**config.mk**
```make
export PLATFORM = asap7
export DESIGN_NAME = pe_operand_feeder
export DESIGN_NICKNAME = d
export VERILOG_FILES = /design/src/rtl/pe_pkg.sv /design/src/rtl/feeder_vbuf.sv /design/src/rtl/pe_operand_feeder.sv
export SDC_FILE = /design/constraint.sdc
export NUM_CORES = 1
export LEC_CHECK = 0
export ABC_AREA = 1
export BUFFER_PORTS_ARGS = -buffer_cell BUFx2_ASAP7_75t_R
export CELL_PAD_IN_SITES_DETAIL_PLACEMENT = 0
export CELL_PAD_IN_SITES_GLOBAL_PLACEMENT = 1
export CORE_ASPECT_RATIO = 0.8
export CORE_MARGIN = 0.75
export CORE_UTILIZATION = 50
export CORNER = TC
export CTS_CLUSTER_SIZE = 30
export DETAILED_ROUTE_END_ITERATION = 6
export PLACE_DENSITY_LB_ADDON = 0.1
export SYNTH_ARGS = -nofsm -noshare
export SYNTH_HDL_FRONTEND = slang
export SYNTH_HIERARCHICAL = 1
export SYNTH_MINIMUM_KEEP_SIZE = 0
export SYNTH_SLANG_ARGS = --single-unit
```
**constraint.sdc**
```tcl
# times in ps, capacitances in fF
create_clock -name clk -period 791 [get_ports clk]
set_input_delay 0 -clock clk [delete_from_list [all_inputs] [get_ports clk]]
set_output_delay 0 -clock clk [all_outputs]
set_load 5 [all_outputs]
```
**src/rtl/pe_pkg.sv**
```systemverilog
// Shared defaults and FSM state encoding for the PE operand feeder.
package pe_pkg;

  localparam int DW_DEF    = 16;
  localparam int DEPTH_DEF = 16;
  localparam int CW_DEF    = 8;

  typedef enum logic [1:0] {
    ST_IDLE   = 2'd0,
    ST_START  = 2'd1,
    ST_STREAM = 2'd2,
    ST_WAIT   = 2'd3
  } state_t;

endpackage

```
**src/rtl/feeder_vbuf.sv**
```systemverilog
// Local operand vector buffer: DEPTH x DW register file, one write port, one async read port.
module feeder_vbuf #(
  parameter int DW    = 16,
  parameter int DEPTH = 16,
  parameter int AW    = $clog2(DEPTH)
) (
  input  logic          clk,
  input  logic          i_we,
  input  logic [AW-1:0] i_waddr,
  input  logic [DW-1:0] i_wdata,
  input  logic [AW-1:0] i_raddr,
  output logic [DW-1:0] o_rdata
);

  // Contents are don't-care after reset, so the array carries no reset.
  logic [DW-1:0] r_mem [DEPTH];

  always_ff @(posedge clk) begin
    if (i_we) r_mem[i_waddr] <= i_wdata;
  end

  assign o_rdata = r_mem[i_raddr];

endmodule

```
**src/rtl/pe_operand_feeder.sv**
```systemverilog
// Drives one systolic PE: start pulse, N operand pairs under full-flag stalls, result capture.
// Optional FEEDER_PACE_EN forces an idle cycle between consecutive pairs.
module pe_operand_feeder
  import pe_pkg::*;
#(
  parameter int DW    = DW_DEF,
  parameter int DEPTH = DEPTH_DEF,
  parameter int CW    = CW_DEF
) (
  input  logic                       clk,
  input  logic                       rst_n,
  input  logic                       ld_we,
  input  logic                       ld_sel,
  input  logic [$clog2(DEPTH)-1:0]   ld_addr,
  input  logic [DW-1:0]              ld_data,
  input  logic                       go,
  input  logic [CW-1:0]              len,
  output logic                       busy,
  output logic                       done,
  output logic                       cfg_err,
  output logic signed [DW-1:0]       res,
  output logic                       res_sat,
  output logic                       pe_start,
  output logic                       pe_awe,
  output logic                       pe_bwe,
  output logic [DW-1:0]              pe_a,
  output logic [DW-1:0]              pe_b,
  output logic                       pe_ais,
  output logic                       pe_bis,
  output logic [CW-1:0]              pe_max_cntr,
  input  logic                       pe_aff,
  input  logic                       pe_bff,
  input  logic                       pe_fout,
  input  logic                       pe_sat,
  input  logic signed [DW-1:0]       pe_s_out
);

  localparam int AW = $clog2(DEPTH);

  state_t                r_state, w_state_nxt;
  logic [CW-1:0]         r_idx, r_n;
  logic                  r_got, r_done, r_cfg_err, r_res_sat;
  logic signed [DW-1:0]  r_res;
  logic                  w_issue, w_last, w_len_zero, w_len_bad, w_have_res, w_pace_ok;
  logic                  w_wr_a, w_wr_b;
  logic [DW-1:0]         w_a_rd, w_b_rd;

  assign w_wr_a = ld_we && (r_state == ST_IDLE) && !ld_sel;
  assign w_wr_b = ld_we && (r_state == ST_IDLE) &&  ld_sel;

  feeder_vbuf #(.DW(DW), .DEPTH(DEPTH), .AW(AW)) u_vbuf_a (
    .clk(clk), .i_we(w_wr_a), .i_waddr(ld_addr), .i_wdata(ld_data),
    .i_raddr(r_idx[AW-1:0]), .o_rdata(w_a_rd)
  );

  feeder_vbuf #(.DW(DW), .DEPTH(DEPTH), .AW(AW)) u_vbuf_b (
    .clk(clk), .i_we(w_wr_b), .i_waddr(ld_addr), .i_wdata(ld_data),
    .i_raddr(r_idx[AW-1:0]), .o_rdata(w_b_rd)
  );

`ifdef FEEDER_PACE_EN
  logic r_gap;
  assign w_pace_ok = !r_gap;
`else
  assign w_pace_ok = 1'b1;
`endif

  // Handshake: a pair transfers on any cycle with pe_awe=pe_bwe=1; these are raised
  // only in STREAM when neither pe_aff nor pe_bff is set, so the full flags act as ready.
  assign w_issue    = (r_state == ST_STREAM) && !pe_aff && !pe_bff && w_pace_ok;
  assign w_last     = (r_idx == r_n - CW'(1));
  assign w_len_zero = (len == '0);
  assign w_len_bad  = ({1'b0, len} > (CW+1)'(DEPTH));
  assign w_have_res = r_got || pe_fout;

  always_comb begin
    w_state_nxt = r_state;
    case (r_state)
      ST_IDLE:   if (go && !w_len_zero && !w_len_bad) w_state_nxt = ST_START;
      ST_START:  w_state_nxt = ST_STREAM;
      ST_STREAM: if (w_issue && w_last) w_state_nxt = ST_WAIT;
      ST_WAIT:   if (w_have_res) w_state_nxt = ST_IDLE;
      default:   w_state_nxt = ST_IDLE;
    endcase
  end

  always_ff @(posedge clk or negedge rst_n) begin
    if (!rst_n) begin
      r_state   <= ST_IDLE;
      r_idx     <= '0;
      r_n       <= '0;
      r_got     <= 1'b0;
      r_done    <= 1'b0;
      r_cfg_err <= 1'b0;
      r_res     <= '0;
      r_res_sat <= 1'b0;
`ifdef FEEDER_PACE_EN
      r_gap     <= 1'b0;
`endif
    end else begin
      r_state   <= w_state_nxt;
      r_done    <= 1'b0;
      r_cfg_err <= 1'b0;
`ifdef FEEDER_PACE_EN
      r_gap     <= w_issue;
`endif
      case (r_state)
        ST_IDLE: begin
          if (go) begin
            if (w_len_zero) begin
              r_done    <= 1'b1;
              r_res     <= '0;
              r_res_sat <= 1'b0;
            end else if (w_len_bad) begin
              r_cfg_err <= 1'b1;
            end else begin
              r_n <= len;
            end
          end
        end
        ST_START: begin
          r_idx <= '0;
          r_got <= 1'b0;
        end
        ST_STREAM: begin
          if (w_issue) r_idx <= r_idx + CW'(1);
          // An early result is held here until the last pair has gone out.
          if (pe_fout) begin
            r_res     <= pe_s_out;
            r_res_sat <= pe_sat;
            r_got     <= 1'b1;
          end
        end
        ST_WAIT: begin
          if (pe_fout) begin
            r_res     <= pe_s_out;
            r_res_sat <= pe_sat;
          end
          if (w_have_res) begin
            r_done <= 1'b1;
            r_got  <= 1'b0;
          end
        end
        default: ;
      endcase
    end
  end

  assign busy        = (r_state != ST_IDLE);
  assign done        = r_done;
  assign cfg_err     = r_cfg_err;
  assign res         = r_res;
  assign res_sat     = r_res_sat;
  assign pe_start    = (r_state == ST_START);
  assign pe_awe      = w_issue;
  assign pe_bwe      = w_issue;
  assign pe_a        = w_issue ? w_a_rd : '0;
  assign pe_b        = w_issue ? w_b_rd : '0;
  assign pe_ais      = 1'b0;
  assign pe_bis      = 1'b0;
  assign pe_max_cntr = r_n;

endmodule
```
-- Word-level counts from Yosys, hierarchy flattened
Memory sizes are Yosys's and may differ from the RTL's.
Index checks and enable logic that the tools add are counted.
- add/sub/neg operators: 2
- $mul: 0
- div/mod/pow operators: 0
- $lt $le $gt $ge: 1
- eq/ne operators: 12
- shifts and indexed selects: 0
- multiplexer cells: 31
- bitwise gates (word level): 2
- reductions and logical operators: 26
- operators by type and width (cell ; count):
    16-bit 2-to-1 mux ; 5
    16-bit one-hot mux with 2 select lines ; 1
    1-bit 2-to-1 mux ; 16
    8-bit one-hot mux with 2 select lines ; 1
    8-bit by 1-bit adder with 8-bit output (second input constant) ; 1
    8-bit == test ; 1
    8-bit by 5-bit greater-than comparator with 1-bit output (second input constant) ; 1
    1-bit logical AND ; 8
    8-bit zero test ; 1
    8-bit 2-to-1 mux ; 1
    2-bit by 1-bit inequality test with 1-bit output (second input constant) ; 4
    2-bit inequality test (second input constant) ; 4
    2-bit one-hot mux with 4 select lines ; 1
    4-bit AND reduction ; 2
    8-bit by 1-bit subtractor with 8-bit output (second input constant) ; 1
    2-bit 2-to-1 mux ; 3
    3-bit AND reduction ; 2
    2-bit nonzero test ; 3
    1-bit zero test ; 5
    2-bit == test (second input constant) ; 2
    1-bit one-hot mux with 2 select lines ; 2
    1-bit one-hot mux with 3 select lines ; 1
    3-bit nonzero test ; 1
    2-bit by 1-bit == test with 1-bit output (second input constant) ; 1
    other kinds (5) ; 6
- flip-flop bits (word level): 38
- latch bits: 0
- bits in writable memories: 512
- ROM bits: 0
- input bits: 53
- memories: 2
- memories (memory ; depth ; bits a word ; rd ports ; clocked after memory_dff ; write ports ; RTL line ; RTL):
    u_vbuf_a.r_mem ; 16 ; 16 ; 1 ; 0 ; 1 ; feeder_vbuf.sv:16 ; logic [DW-1:0] r_mem [DEPTH];
    u_vbuf_b.r_mem ; 16 ; 16 ; 1 ; 0 ; 1 ; feeder_vbuf.sv:16 ;

-- Longest topological paths before layout
Gate-level depths: netlist of run 1.
- depth after elaboration: 6
- mapped depth: 11
- mapped depth without buffers: 9

-- Cells and area by module
Netlist of run 1, hierarchy kept.
- modules (own cells, without submodules) (module ; times used ; cells each ; area an instance (µm²) ; seq. area each (µm²)):
    feeder_vbuf at u_vbuf_b ; 1 ; 1387 ; 186.916 ; 74.650
    feeder_vbuf at u_vbuf_a ; 1 ; 1386 ; 185.647 ; 74.650
    pe_operand_feeder ; 1 ; 288 ; 37.179 ; 14.405

-- Least setup slack after synthesis of run 1
No wires, ideal clock.
- path type: reg-to-reg
- start point: register r_state[1]
- end point: memory u_vbuf_b.r_mem[13][1]
- data arrival time: 279.2 ps
- data required time: 773.0 ps
- setup slack: 493.8 ps
- cell stages (with the launch flop): 9
- path buffers: 2
- period minus slack after synthesis: 297.2 ps
- cell sequence: DFFASRHQNx1 > AND2x4 > AND3x1 > AND3x4 > BUFx12f > NAND2x2 > BUFx6f > NAND2x1 > OA21x2
- word-level cells in the longest chain between the ends: 5
- RTL lines (item ; RTL line ; RTL):
    start, declared ; pe_operand_feeder.sv:40 ; state_t r_state, w_state_nxt;
    start signal, assigned ; pe_operand_feeder.sv:101 ; r_state <= w_state_nxt;
    2-bit zero test ; pe_operand_feeder.sv:49 ; assign w_wr_b = ld_we && (r_state == ST_IDLE) && ld_sel;
    1-bit logical AND (2 in series) ; pe_operand_feeder.sv:49 ;
    via w_wr_b ; pe_operand_feeder.sv:45 ; logic w_wr_a, w_wr_b;
    1-bit 2-to-1 mux ; feeder_vbuf.sv:19 ; if (i_we) r_mem[i_waddr] <= i_wdata;
    1-bit 2-to-1 mux (implied by the code) ; feeder_vbuf.sv:19 ;
    end, declared ; feeder_vbuf.sv:16 ;
The timed path passes the listed nets, and every way through them passes these cells.

-- Worst setup path in the final report of run 1
- start point: register r_idx[0]
- end point: output port pe_b[12]
- word-level cells in the longest chain between the ends: 2
- RTL lines (item ; RTL line ; RTL):
    start, declared ; pe_operand_feeder.sv:41 ; logic [CW-1:0] r_idx, r_n;
    start signal, assigned ; pe_operand_feeder.sv:126 ; if (w_issue) r_idx <= r_idx + CW'(1);
    memory 16 x 16 bit ; - ;
    via w_b_rd[12] ; pe_operand_feeder.sv:46 ; logic [DW-1:0] w_a_rd, w_b_rd;
    16-bit 2-to-1 mux ; pe_operand_feeder.sv:158 ; assign pe_b = w_issue ? w_b_rd : '0;
    end, declared ; pe_operand_feeder.sv:27 ; output logic [DW-1:0] pe_b,
The timed path passes the listed nets, and every way through them passes these cells.

==> results of run 1 <==
-- cells in the mapped netlist, drive strengths merged --
library cell	n	share of area, %
AOI211	1	0.043
INV	104	1.2
AND3	42	1.1
OAI21	136	3.9
XNOR2	2	0.078
NOR3	2	0.11
DFFHQN	512	36
AOI21	366	10
NAND2	770	17
AO21	117	2.5
DFFASRHQN	38	3.5
TIEHI	1	0.011
XOR2	6	0.24
NAND3	5	0.20
OR2	1	0.021
AO32	1	0.028
NOR2	118	2.6
AND2	101	2.2
OR3	3	0.064
OR4	2	0.050
OA21	479	12
BUF	253	6.3
TIELO	1	0.011
-- power groups by stage --
stage	clock, mW	sequential, mW	combinational [mW]
floorplan	0	1.16	1.29
global placement	0	1.17	1.40
detailed placement	0	1.17	1.41
CTS	0.677	1.14	1.45
global route	0.699	1.15	1.53
finish	0.673	1.14	1.45
-- kinds of logic after synthesis --
| group | after synthesis |
|---|---|
| AO/OA/AOI/OAI | 1100 |
| XOR/XNOR | 8 |
| buffers and inverters | 357 |
| flip-flops | 550 |
| other | 2 |
| AND/OR/NAND/NOR | 1044 |
-- worst paths after layout --
kind,from,endpoint,depth (start not counted)
worst max-delay path,r_idx[0],pe_b[12],10
worst min-delay path,pe_bff,r_idx[0],4
worst max register to register,r_state[0],u_vbuf_a/r_mem[9][13],6
worst min register to register,u_vbuf_b/r_mem[1][4],u_vbuf_b/r_mem[1][4],2
max in group asynchronous,rst_n,cfg_err,8
min in group asynchronous,rst_n,r_idx[4],7
-- final cells by class --
cell class	instances	area share, %
Inverter	104	1.20
Clock buffer	46	3.10
Tie cell	40	0.403
Clock inverter	10	0.195
Multi-Input combinational cell	2152	49.5
Tap cell	236	1.58
Sequential cell	550	37.7
Timing Repair Buffer	370	6.36
-- worst register-to-register path, stage by stage, from the launching register on --
cell and delay, ps:
DFFASRHQNx1 83, AND2x4 39, AND3x1 48, AND3x1 105, NAND2x2 103, NAND2x1 57, OA21x2 27
-- routing by layer --
layer / vias to the layer above / routed length [microns] / GRT usage, %
M7: - / 0 / 0
M5: 0 / 128 / 1.14
M4: 109 / 692 / 2.12
M2: 15406 / 4190 / 32.5
M1: 10337 / - / -
M6: 0 / 0 / 0
M3: 1355 / 4270 / 23.3
-- sequential cells by signal (all words and copies together) (netlist names) --
register	flops
r_state	2
r_got	1
u_vbuf_a/r_mem	256
res_sat	1
r_idx	8
done	1
cfg_err	1
res	16
u_vbuf_b/r_mem	256
pe_max_cntr	8
-- what timing repair did --
action | 4_1_cts | 5_1_grt
hold buffers | 238 | 0
endpoints found under the setup margin | 0 | 0
hold endpoints to repair | 577 | 0
-- cell usage in the layout, fill, tap and decap left out, types with 2 or more instances in the layout --
| cell | Yosys | final |
|---|---|---|
| NAND2x1 | 731 | 731 |
| DFFHQNx1 | 512 | 512 |
| OA21x2 | 479 | 479 |
| AOI21x1 | 366 | 366 |
| BUFx2 | 97 | 354 |
| OAI21x1 | 136 | 136 |
| NOR2x1 | 112 | 112 |
| AO21x1 | 104 | 104 |
| AND2x2 | 98 | 98 |
| INVx1 | 80 | 79 |
| NAND2x2 | 39 | 39 |
| DFFASRHQNx1 | 38 | 38 |
| TIEHIx1 | 1 | 38 |
| AND3x1 | 35 | 35 |
| BUFx16f | 0 | 28 |
| INVx2 | 20 | 18 |
| AO21x2 | 13 | 13 |
| BUFx3 | 80 | 12 |
| INVx3 | 3 | 9 |
| BUFx10 | 0 | 8 |
| NOR2x2 | 6 | 6 |
| AND3x4 | 6 | 6 |
| XOR2x2 | 5 | 5 |
| NAND3x1 | 5 | 5 |
| BUFx8 | 0 | 5 |
| BUFx24 | 0 | 5 |
| AND2x4 | 3 | 3 |
| OR3x1 | 3 | 3 |
| INVx5 | 0 | 3 |
| BUFx6f | 43 | 3 |
| INVx8 | 0 | 2 |
| OR4x1 | 2 | 2 |
| XNOR2x2 | 2 | 2 |
| TIELOx1 | 1 | 2 |
| INVx4 | 1 | 2 |
==> flow_summary.toml, run 1 <==
[layout]
seq_area_sq_um = 164
drive_gt1_share_pct = 33.8
fillCellCount = 4014
area_growth_pct = 6.03
fin_nets = 3301
final_area_sq_um = 434
fin_util_pct = 53.5
multiInputGateArea_sq_um = 215
fin_cells = 3508
diodes = 0

[worst_setup_path]
worst_setup_path_start_kind = "register"
cp.arrival_ps = 686
crit_chain = "INVx8, INVx4, BUFx3, NOR2x1, OAI21x1, AOI21x1, NAND2x1, NAND2x2, AND2x2, BUFx2"
reg2reg_slack_ps = 317
slowest_delay_ps = 135
cpLargestDelayFamily = "buffers and inverters"
critical_path_required_ps = 791
critical_path.max_fanout = 84
critPathCaptureType = "output pin"
critPathBufInv = 4
worstSetupPathType = "reg -> out"
crit_path_top_delay_cell = "INVx4"

[yosys]
synth_comb_area_leader = "compound AO/OA/AOI/OAI gates"
synth_cells = 3061
yosys.area_share.simple_pct = 23.3
synthAdderAreaFrac_pct = 0
syn_area_sq_um = 410
synth.distinct_cells = 40
ys_warn_count = 34
synth_compound_area_share_pct = 28.8
seq_area_frac_synth_pct = 40.0
synth-xor-area-share_pct = 0.317
syn_avg_cell_area_sq_um = 0.134
ys_seq_elements = 550

[die]
core_area_sq_um = 811
die-area_sq_um = 908
start_util_pct = 50.5
ios = 118
std_cell_rows = 94
die_h_microns = 27.1
fp.dieW_microns = 33.5

[clock_network]
cts_tree = "built"
htree_levels = 1
post_cts_resized = 0
cts_post_setup_buffers_inserted = 0
ctsRootBufferMaster = "BUFx8"
cts_buffers = 30
path_clk_slew_ps = 17
cts_buffer_depth = 3
clock_sinks = 550
clk_latency_ps = 103

[placement]
place_ws_ps = 259
portBuffers = 115
globalplace.congestion = 0.550
placed_area_sq_um = 403
dp_hpwl_mm = 5.26
dp.cells = 3214

[sta]
rsz0062_at_grt = "false"
fmax_mhz = 1460
finClkSkew_ps = 9.84
setup_violations = 0
tightest_slew_ps = 310
post-route-period-util_pct = 86.7
relSlewSlack_pct = 3.03
finalCriticalPeriod_ps = 686
layout_setup_ws_ps = 105
hold_viol_final = 0
holdWs_ps = 4.14
fin_tns_setup_ps = 0
slew_viol_final = 0

[drt]
vias = 27207
ant_nets = 0
drt-initial-drc-count = 377
via_per_inst = 7.76
wirelength_mm = 9.28
avgRoutedWirePerCell_microns = 2.64
drtPass1Iterations = 4
drc = 0

[pwr]
pwr-share-clk_pct = 20.6
p_total_mw = 3.27
switching_share_pct = 40.0
power.density_nw_per_um2 = 7530
peakVddDrop_uv = 3040
switchingPower_mw = 1.31
p_leak_nw = 398
combPwrFrac_pct = 44.5
p_int_mw = 1.96
seq_power_share_pct = 35.0

[global_routing]
grt_usage_pct = 12.1
grt_overflow = 0
grt_pass1_vias = 24652
grt_pass1_wl_mm = 14.0
grt_max_degree = 131

[worst_hold_path]
hp-class = "in -> reg"

[outcome]
status = "finished, final reports clean"

[job]
cap_violations = 0
No activity file was read; power rests on OpenSTA's default activity.
==> run 2: changes to the inputs <==
--- a/config.mk
+++ b/config.mk
@@ -13,6 +13,7 @@
 export CORE_MARGIN = 0.75
 export CORE_UTILIZATION = 50
 export CORNER = TC
+export CTS_BUF_LIST = BUFx8_ASAP7_75t_R
 export CTS_CLUSTER_SIZE = 30
 export DETAILED_ROUTE_END_ITERATION = 6
 export PLACE_DENSITY_LB_ADDON = 0.1
==> flow_summary.toml, run 2 (synthesis results as in run 1) <==
[clock_network]
clock_sinks = 550
htree_levels = 3
cts_buffers = 69
cts_buffer_depth = 3
cts_tree = "built"
clk_latency_ps = 90
ctsRootBufferMaster = "BUFx8"
cts_post_setup_buffers_inserted = 0
path_clk_slew_ps = 15

[worst_setup_path]
critical_path_required_ps = 791
worst_setup_path_start_kind = "register"
cp.arrival_ps = 676
critical_path.max_fanout = 84
worstSetupPathType = "reg -> out"
critPathCaptureType = "output pin"

[die]
start_util_pct = 50.5
ios = 118
die-area_sq_um = 908
die_h_microns = 27.1
core_area_sq_um = 811
std_cell_rows = 94
fp.dieW_microns = 33.5

[layout]
layout_commonest_cell = "NAND2x1"
multiInputGateArea_sq_um = 215
drive_gt1_share_pct = 33.0
diodes = 0
fin_nets = 3276
layout_common_cells = "NAND2x1 (731), DFFHQNx1 (512), OA21x2 (479)"
fillCellCount = 4116
area_growth_pct = 5.51
seq_area_sq_um = 164

[drt]
wl_m3_mm = 4.13
drt-m2-wl_mm = 4.15
wirelength_mm = 9.12
avgRoutedWirePerCell_microns = 2.60
wl_m4_microns = 662
ant_nets = 0
drt-initial-drc-count = 308
topRoutingLayerUsed = "M5"
vias = 27160
drc = 0
drtPass1Iterations = 5
via_per_inst = 7.74

[pwr]
peakVddDrop_uv = 3010
power.density_nw_per_um2 = 7550
p_total_mw = 3.26
p_leak_nw = 393

[global_routing]
grt_usage_pct = 12.1
grt_max_degree = 131
grt_pass1_wl_mm = 13.9
grt_pass1_vias = 24681
grt_overflow = 0

[sta]
slew_viol_final = 32
relSlewSlack_pct = -4.79
tightest_slew_ps = 335
setup_violations = 0
rsz0062_at_grt = "false"
finalCriticalPeriod_ps = 676
fmax_mhz = 1480
fin_tns_setup_ps = 0
hold_viol_final = 0
finClkSkew_ps = 5.59
post-route-period-util_pct = 85.5

[placement]
globalplace.congestion = 0.550
portBuffers = 115
dp_hpwl_mm = 5.26

[outcome]
failed_checks = "slew limit"
status = "finished, violations left"

[job]
cap_violations = 0

[worst_hold_path]
hp-class = "in -> reg"
[run 2: cell count changes in the layout (fill, tap and decap cells not counted), moves of 2 or more]
| cell | previous run | this run |
|---|---|---|
| BUFx2 | 354 | 289 |
| INVx5 | 3 | 1 |
| BUFx8 | 5 | 86 |
| BUFx10 | 8 | 2 |
| BUFx24 | 5 | 0 |
| BUFx16f | 28 | 0 |
| INVx2 | 18 | 23 |
| INVx1 | 79 | 105 |
[run 2: path summary, 6_finish.rpt]
kind | start | endpoint | slack, ps | cells after the start
min | ld_data[15] | u_vbuf_b/r_mem[0][15] | 7 | 4
min in group asynchronous | rst_n | pe_max_cntr[3] | 13 | 6
min reg2reg | u_vbuf_a/r_mem[6][15] | u_vbuf_a/r_mem[6][15] | 65 | 2
max | r_idx[0] | pe_b[12] | 115 | 10
max reg2reg | r_state[0] | u_vbuf_a/r_mem[9][12] | 310 | 6
max in group asynchronous | rst_n | res[8] | 730 | 6
[run 2: metal layers]
| metal | up-vias | global-route usage (%) |
|---|---|---|
| M1 | 10314 | - |
| M2 | 15408 | 32.1 |
| M3 | 1272 | 22.6 |
| M4 | 166 | 2.46 |
| M5 | 0 | 1.98 |
| M6 | 0 | 0 |
| M7 | - | 0 |
[run 2: cell type report]
| type | instances | area share, % |
|---|---|---|
| clock buffer | 86 | 3.48 |
| clock inverter | 36 | 0.415 |
| multi-input combinational | 2152 | 49.7 |
| inverter | 104 | 1.20 |
| tie | 40 | 0.405 |
| sequential | 550 | 37.9 |
| timing repair buffer | 306 | 5.31 |
| tap | 236 | 1.59 |
[run 2: metrics by stage]
stage | hold WS (ps) | util [%] | cells | instance area (sq um) | worst slack [ps]
final | 6.63 | 53.3 | 3510 | 432 | 115
after global routing | 2.07 | 53.3 | 3510 | 432 | 84.9
after CTS | 0.386 | 53.3 | 3510 | 432 | 156
after detailed placement | 25.4 | 49.6 | 3214 | 403 | 259
after global placement | 24.4 | 49.6 | 3214 | 403 | 263
after floorplan | -21.2 | - | 3099 | 411 | 494
[run 2: worst max-delay path, cell delays in order, from the launching register on]
cell and delay, ps:
DFFASRHQNx1 87, INVx8 46, INVx4 135, BUFx3 85, NOR2x1 28, OAI21x1 19, AOI21x1 17, NAND2x1 23
NAND2x2 11, AND2x2 21, BUFx2 28
[run 2: repair_timing]
action	in CTS	in global routing
endpoints found under the hold margin	569	0
hold buffers	174	0
resized for setup	0	0
[run 2: power breakdown]
group / total (mW) / internal [mW] / switching, mW / leakage (nW)
registers: 1.15 / 1.05 / 0.102 / 116
clock network: 0.680 / 0.376 / 0.304 / 21.8
logic: 1.44 / 0.541 / 0.895 / 255
total: 3.26 / 1.96 / 1.30 / 393
==> run 3: changes to the inputs <==
--- a/config.mk
+++ b/config.mk
@@ -11,7 +11,7 @@
 export CELL_PAD_IN_SITES_GLOBAL_PLACEMENT = 1
 export CORE_ASPECT_RATIO = 0.8
 export CORE_MARGIN = 0.75
-export CORE_UTILIZATION = 50
+export CORE_UTILIZATION = 45
 export CORNER = TC
 export CTS_BUF_LIST = BUFx8_ASAP7_75t_R
 export CTS_CLUSTER_SIZE = 30
==> flow_summary.toml, run 3 (synthesis results as in run 1) <==
[outcome]
status = "finished, final reports clean"

[worst_setup_path]
critical_path_required_ps = 791
critPathBufInv = 4
crit_path_top_delay_cell = "INVx5"
critPathCaptureType = "output pin"
worstSetupPathType = "reg -> out"
worst_setup_path_start_kind = "register"
r2r_end = "u_vbuf_a/r_mem[9][10]"
critical_path.max_fanout = 97
crit_path_end = "pe_a[13]"
r2r_start = "r_state[0]"
crit_top_cell = "NAND2x1"
worst-path-stages = 10
cpLargestDelayFamily = "buffers and inverters"
crit_chain = "INVx8, INVx5, BUFx6f, NAND2x1, AOI21x1, AOI21x1, NAND2x1, NAND2x1, AND2x2, BUFx2"
slowest_delay_ps = 110
reg2reg_slack_ps = 332
ff2ff_path_depth = 6
critPathLaunch = "r_idx[0]"
cp.arrival_ps = 651

[placement]
dp_hpwl_mm = 5.48
portBuffers = 115
globalplace.congestion = 0.550
placed_area_sq_um = 403

[layout]
layout_commonest_cell = "NAND2x1"
area_growth_pct = 5.32
drive_gt1_share_pct = 32.9
final_area_sq_um = 432
layout_common_cells = "NAND2x1 (731), DFFHQNx1 (512), OA21x2 (479)"
fin_nets = 3265
diodes = 0

[die]
std_cell_rows = 99
die-area_sq_um = 1000
core_area_sq_um = 901
fp.dieW_microns = 35.2
die_h_microns = 28.5
ios = 118
start_util_pct = 45.5

[drt]
drt-initial-drc-count = 308
drc = 0
wl_m3_mm = 4.30
vias = 26851
avgRoutedWirePerCell_microns = 2.70
wl_m4_microns = 663
via_per_inst = 7.67
wirelength_mm = 9.46
drt-m2-wl_mm = 4.32
drtPass1Iterations = 3
ant_nets = 0

[sta]
slew_viol_final = 0
tightest_slew_ps = 286
finalCriticalPeriod_ps = 651
hold_viol_final = 0
fin_tns_setup_ps = 0
setup_violations = 0
holdWs_ps = 4.16
relSlewSlack_pct = 10.6
fmax_mhz = 1540
post-route-period-util_pct = 82.2
finClkSkew_ps = 5.15
rsz0062_at_grt = "false"

[clock_network]
cts_buffers = 70
ctsRootBufferMaster = "BUFx8"
clock_sinks = 550
post_cts_resized = 0
clk_latency_ps = 90
cts_tree = "built"
cts_post_setup_buffers_inserted = 0
htree_levels = 3
cts_hold_buf = 163
path_clk_slew_ps = 16
cts_buffer_depth = 3

[pwr]
p_total_mw = 3.27
p_leak_nw = 392
peakVddDrop_uv = 2980
power.density_nw_per_um2 = 7580

[global_routing]
grt_usage_pct = 11.4
grt_max_degree = 98
grt_pass1_vias = 24185
grt_pass1_wl_mm = 14.2
grt_overflow = 0

[worst_hold_path]
whs_path_depth = 3
hp-class = "in -> reg"

[job]
cap_violations = 0
## run 3: cell count changes in the layout (fill, tap and decap cells not counted), sizes merged
cell,previous run,this run
INV,140,130
BUF,392,381
## run 3: power by group
part / switching, mW / leakage (nW) / internal [mW] / total, mW
sequential: 0.101 / 116 / 1.05 / 1.15
combinational: 0.903 / 254 / 0.542 / 1.45
clock: 0.302 / 21.7 / 0.378 / 0.680
## run 3: worst min path at each step
stage / start / to / slack (ps)
CTS: ld_data[15] / u_vbuf_b/r_mem[1][15] / 0.2
global placement: go / cfg_err / 25
global route: ld_data[0] / u_vbuf_b/r_mem[10][0] / 0.9
finish: ld_data[0] / u_vbuf_b/r_mem[9][0] / 4
detailed placement: go / cfg_err / 25
floorplan: rst_n / cfg_err / -21
## run 3: area by class of cell
cell class	count	area (sq um)
fillers	4518	469
multi-input cells	2152	215
flip-flops and latches	550	164
repair buffers	294	22.1
clock buffers	87	15.2
well taps	248	7.23
inverters	104	5.21
tie cells	40	1.75
clock inverters	26	1.31
## run 3: per-stage QoR
step / utilization (%) / worst slack, ps / cells
6_report: 47.9 / 140 / 3501
5_1_grt: 47.9 / 113 / 3501
4_1_cts: 47.9 / 155 / 3501
3_5_place_dp: 44.8 / 260 / 3225
3_3_place_gp: 44.8 / 252 / 3225
2_1_floorplan: - / 494 / 3099
## run 3: worst reg2reg max path: cells and delay by family (launching register included)
family	cells	stage delay [ps]
DFF	1	81
and+or+nand+nor	5	340
AOI/OAI and AO/OA	1	26
## run 3: layer usage
metal  share of wire, %  GRT usage (%)  up-vias
M1                    -              -    10282
M5                  1.9           1.67        0
M6                    0              0        0
M3                   45           21.6     1167
M7                    0              0        -
M2                   46           29.6    15225
M4                  7.0           2.56      177
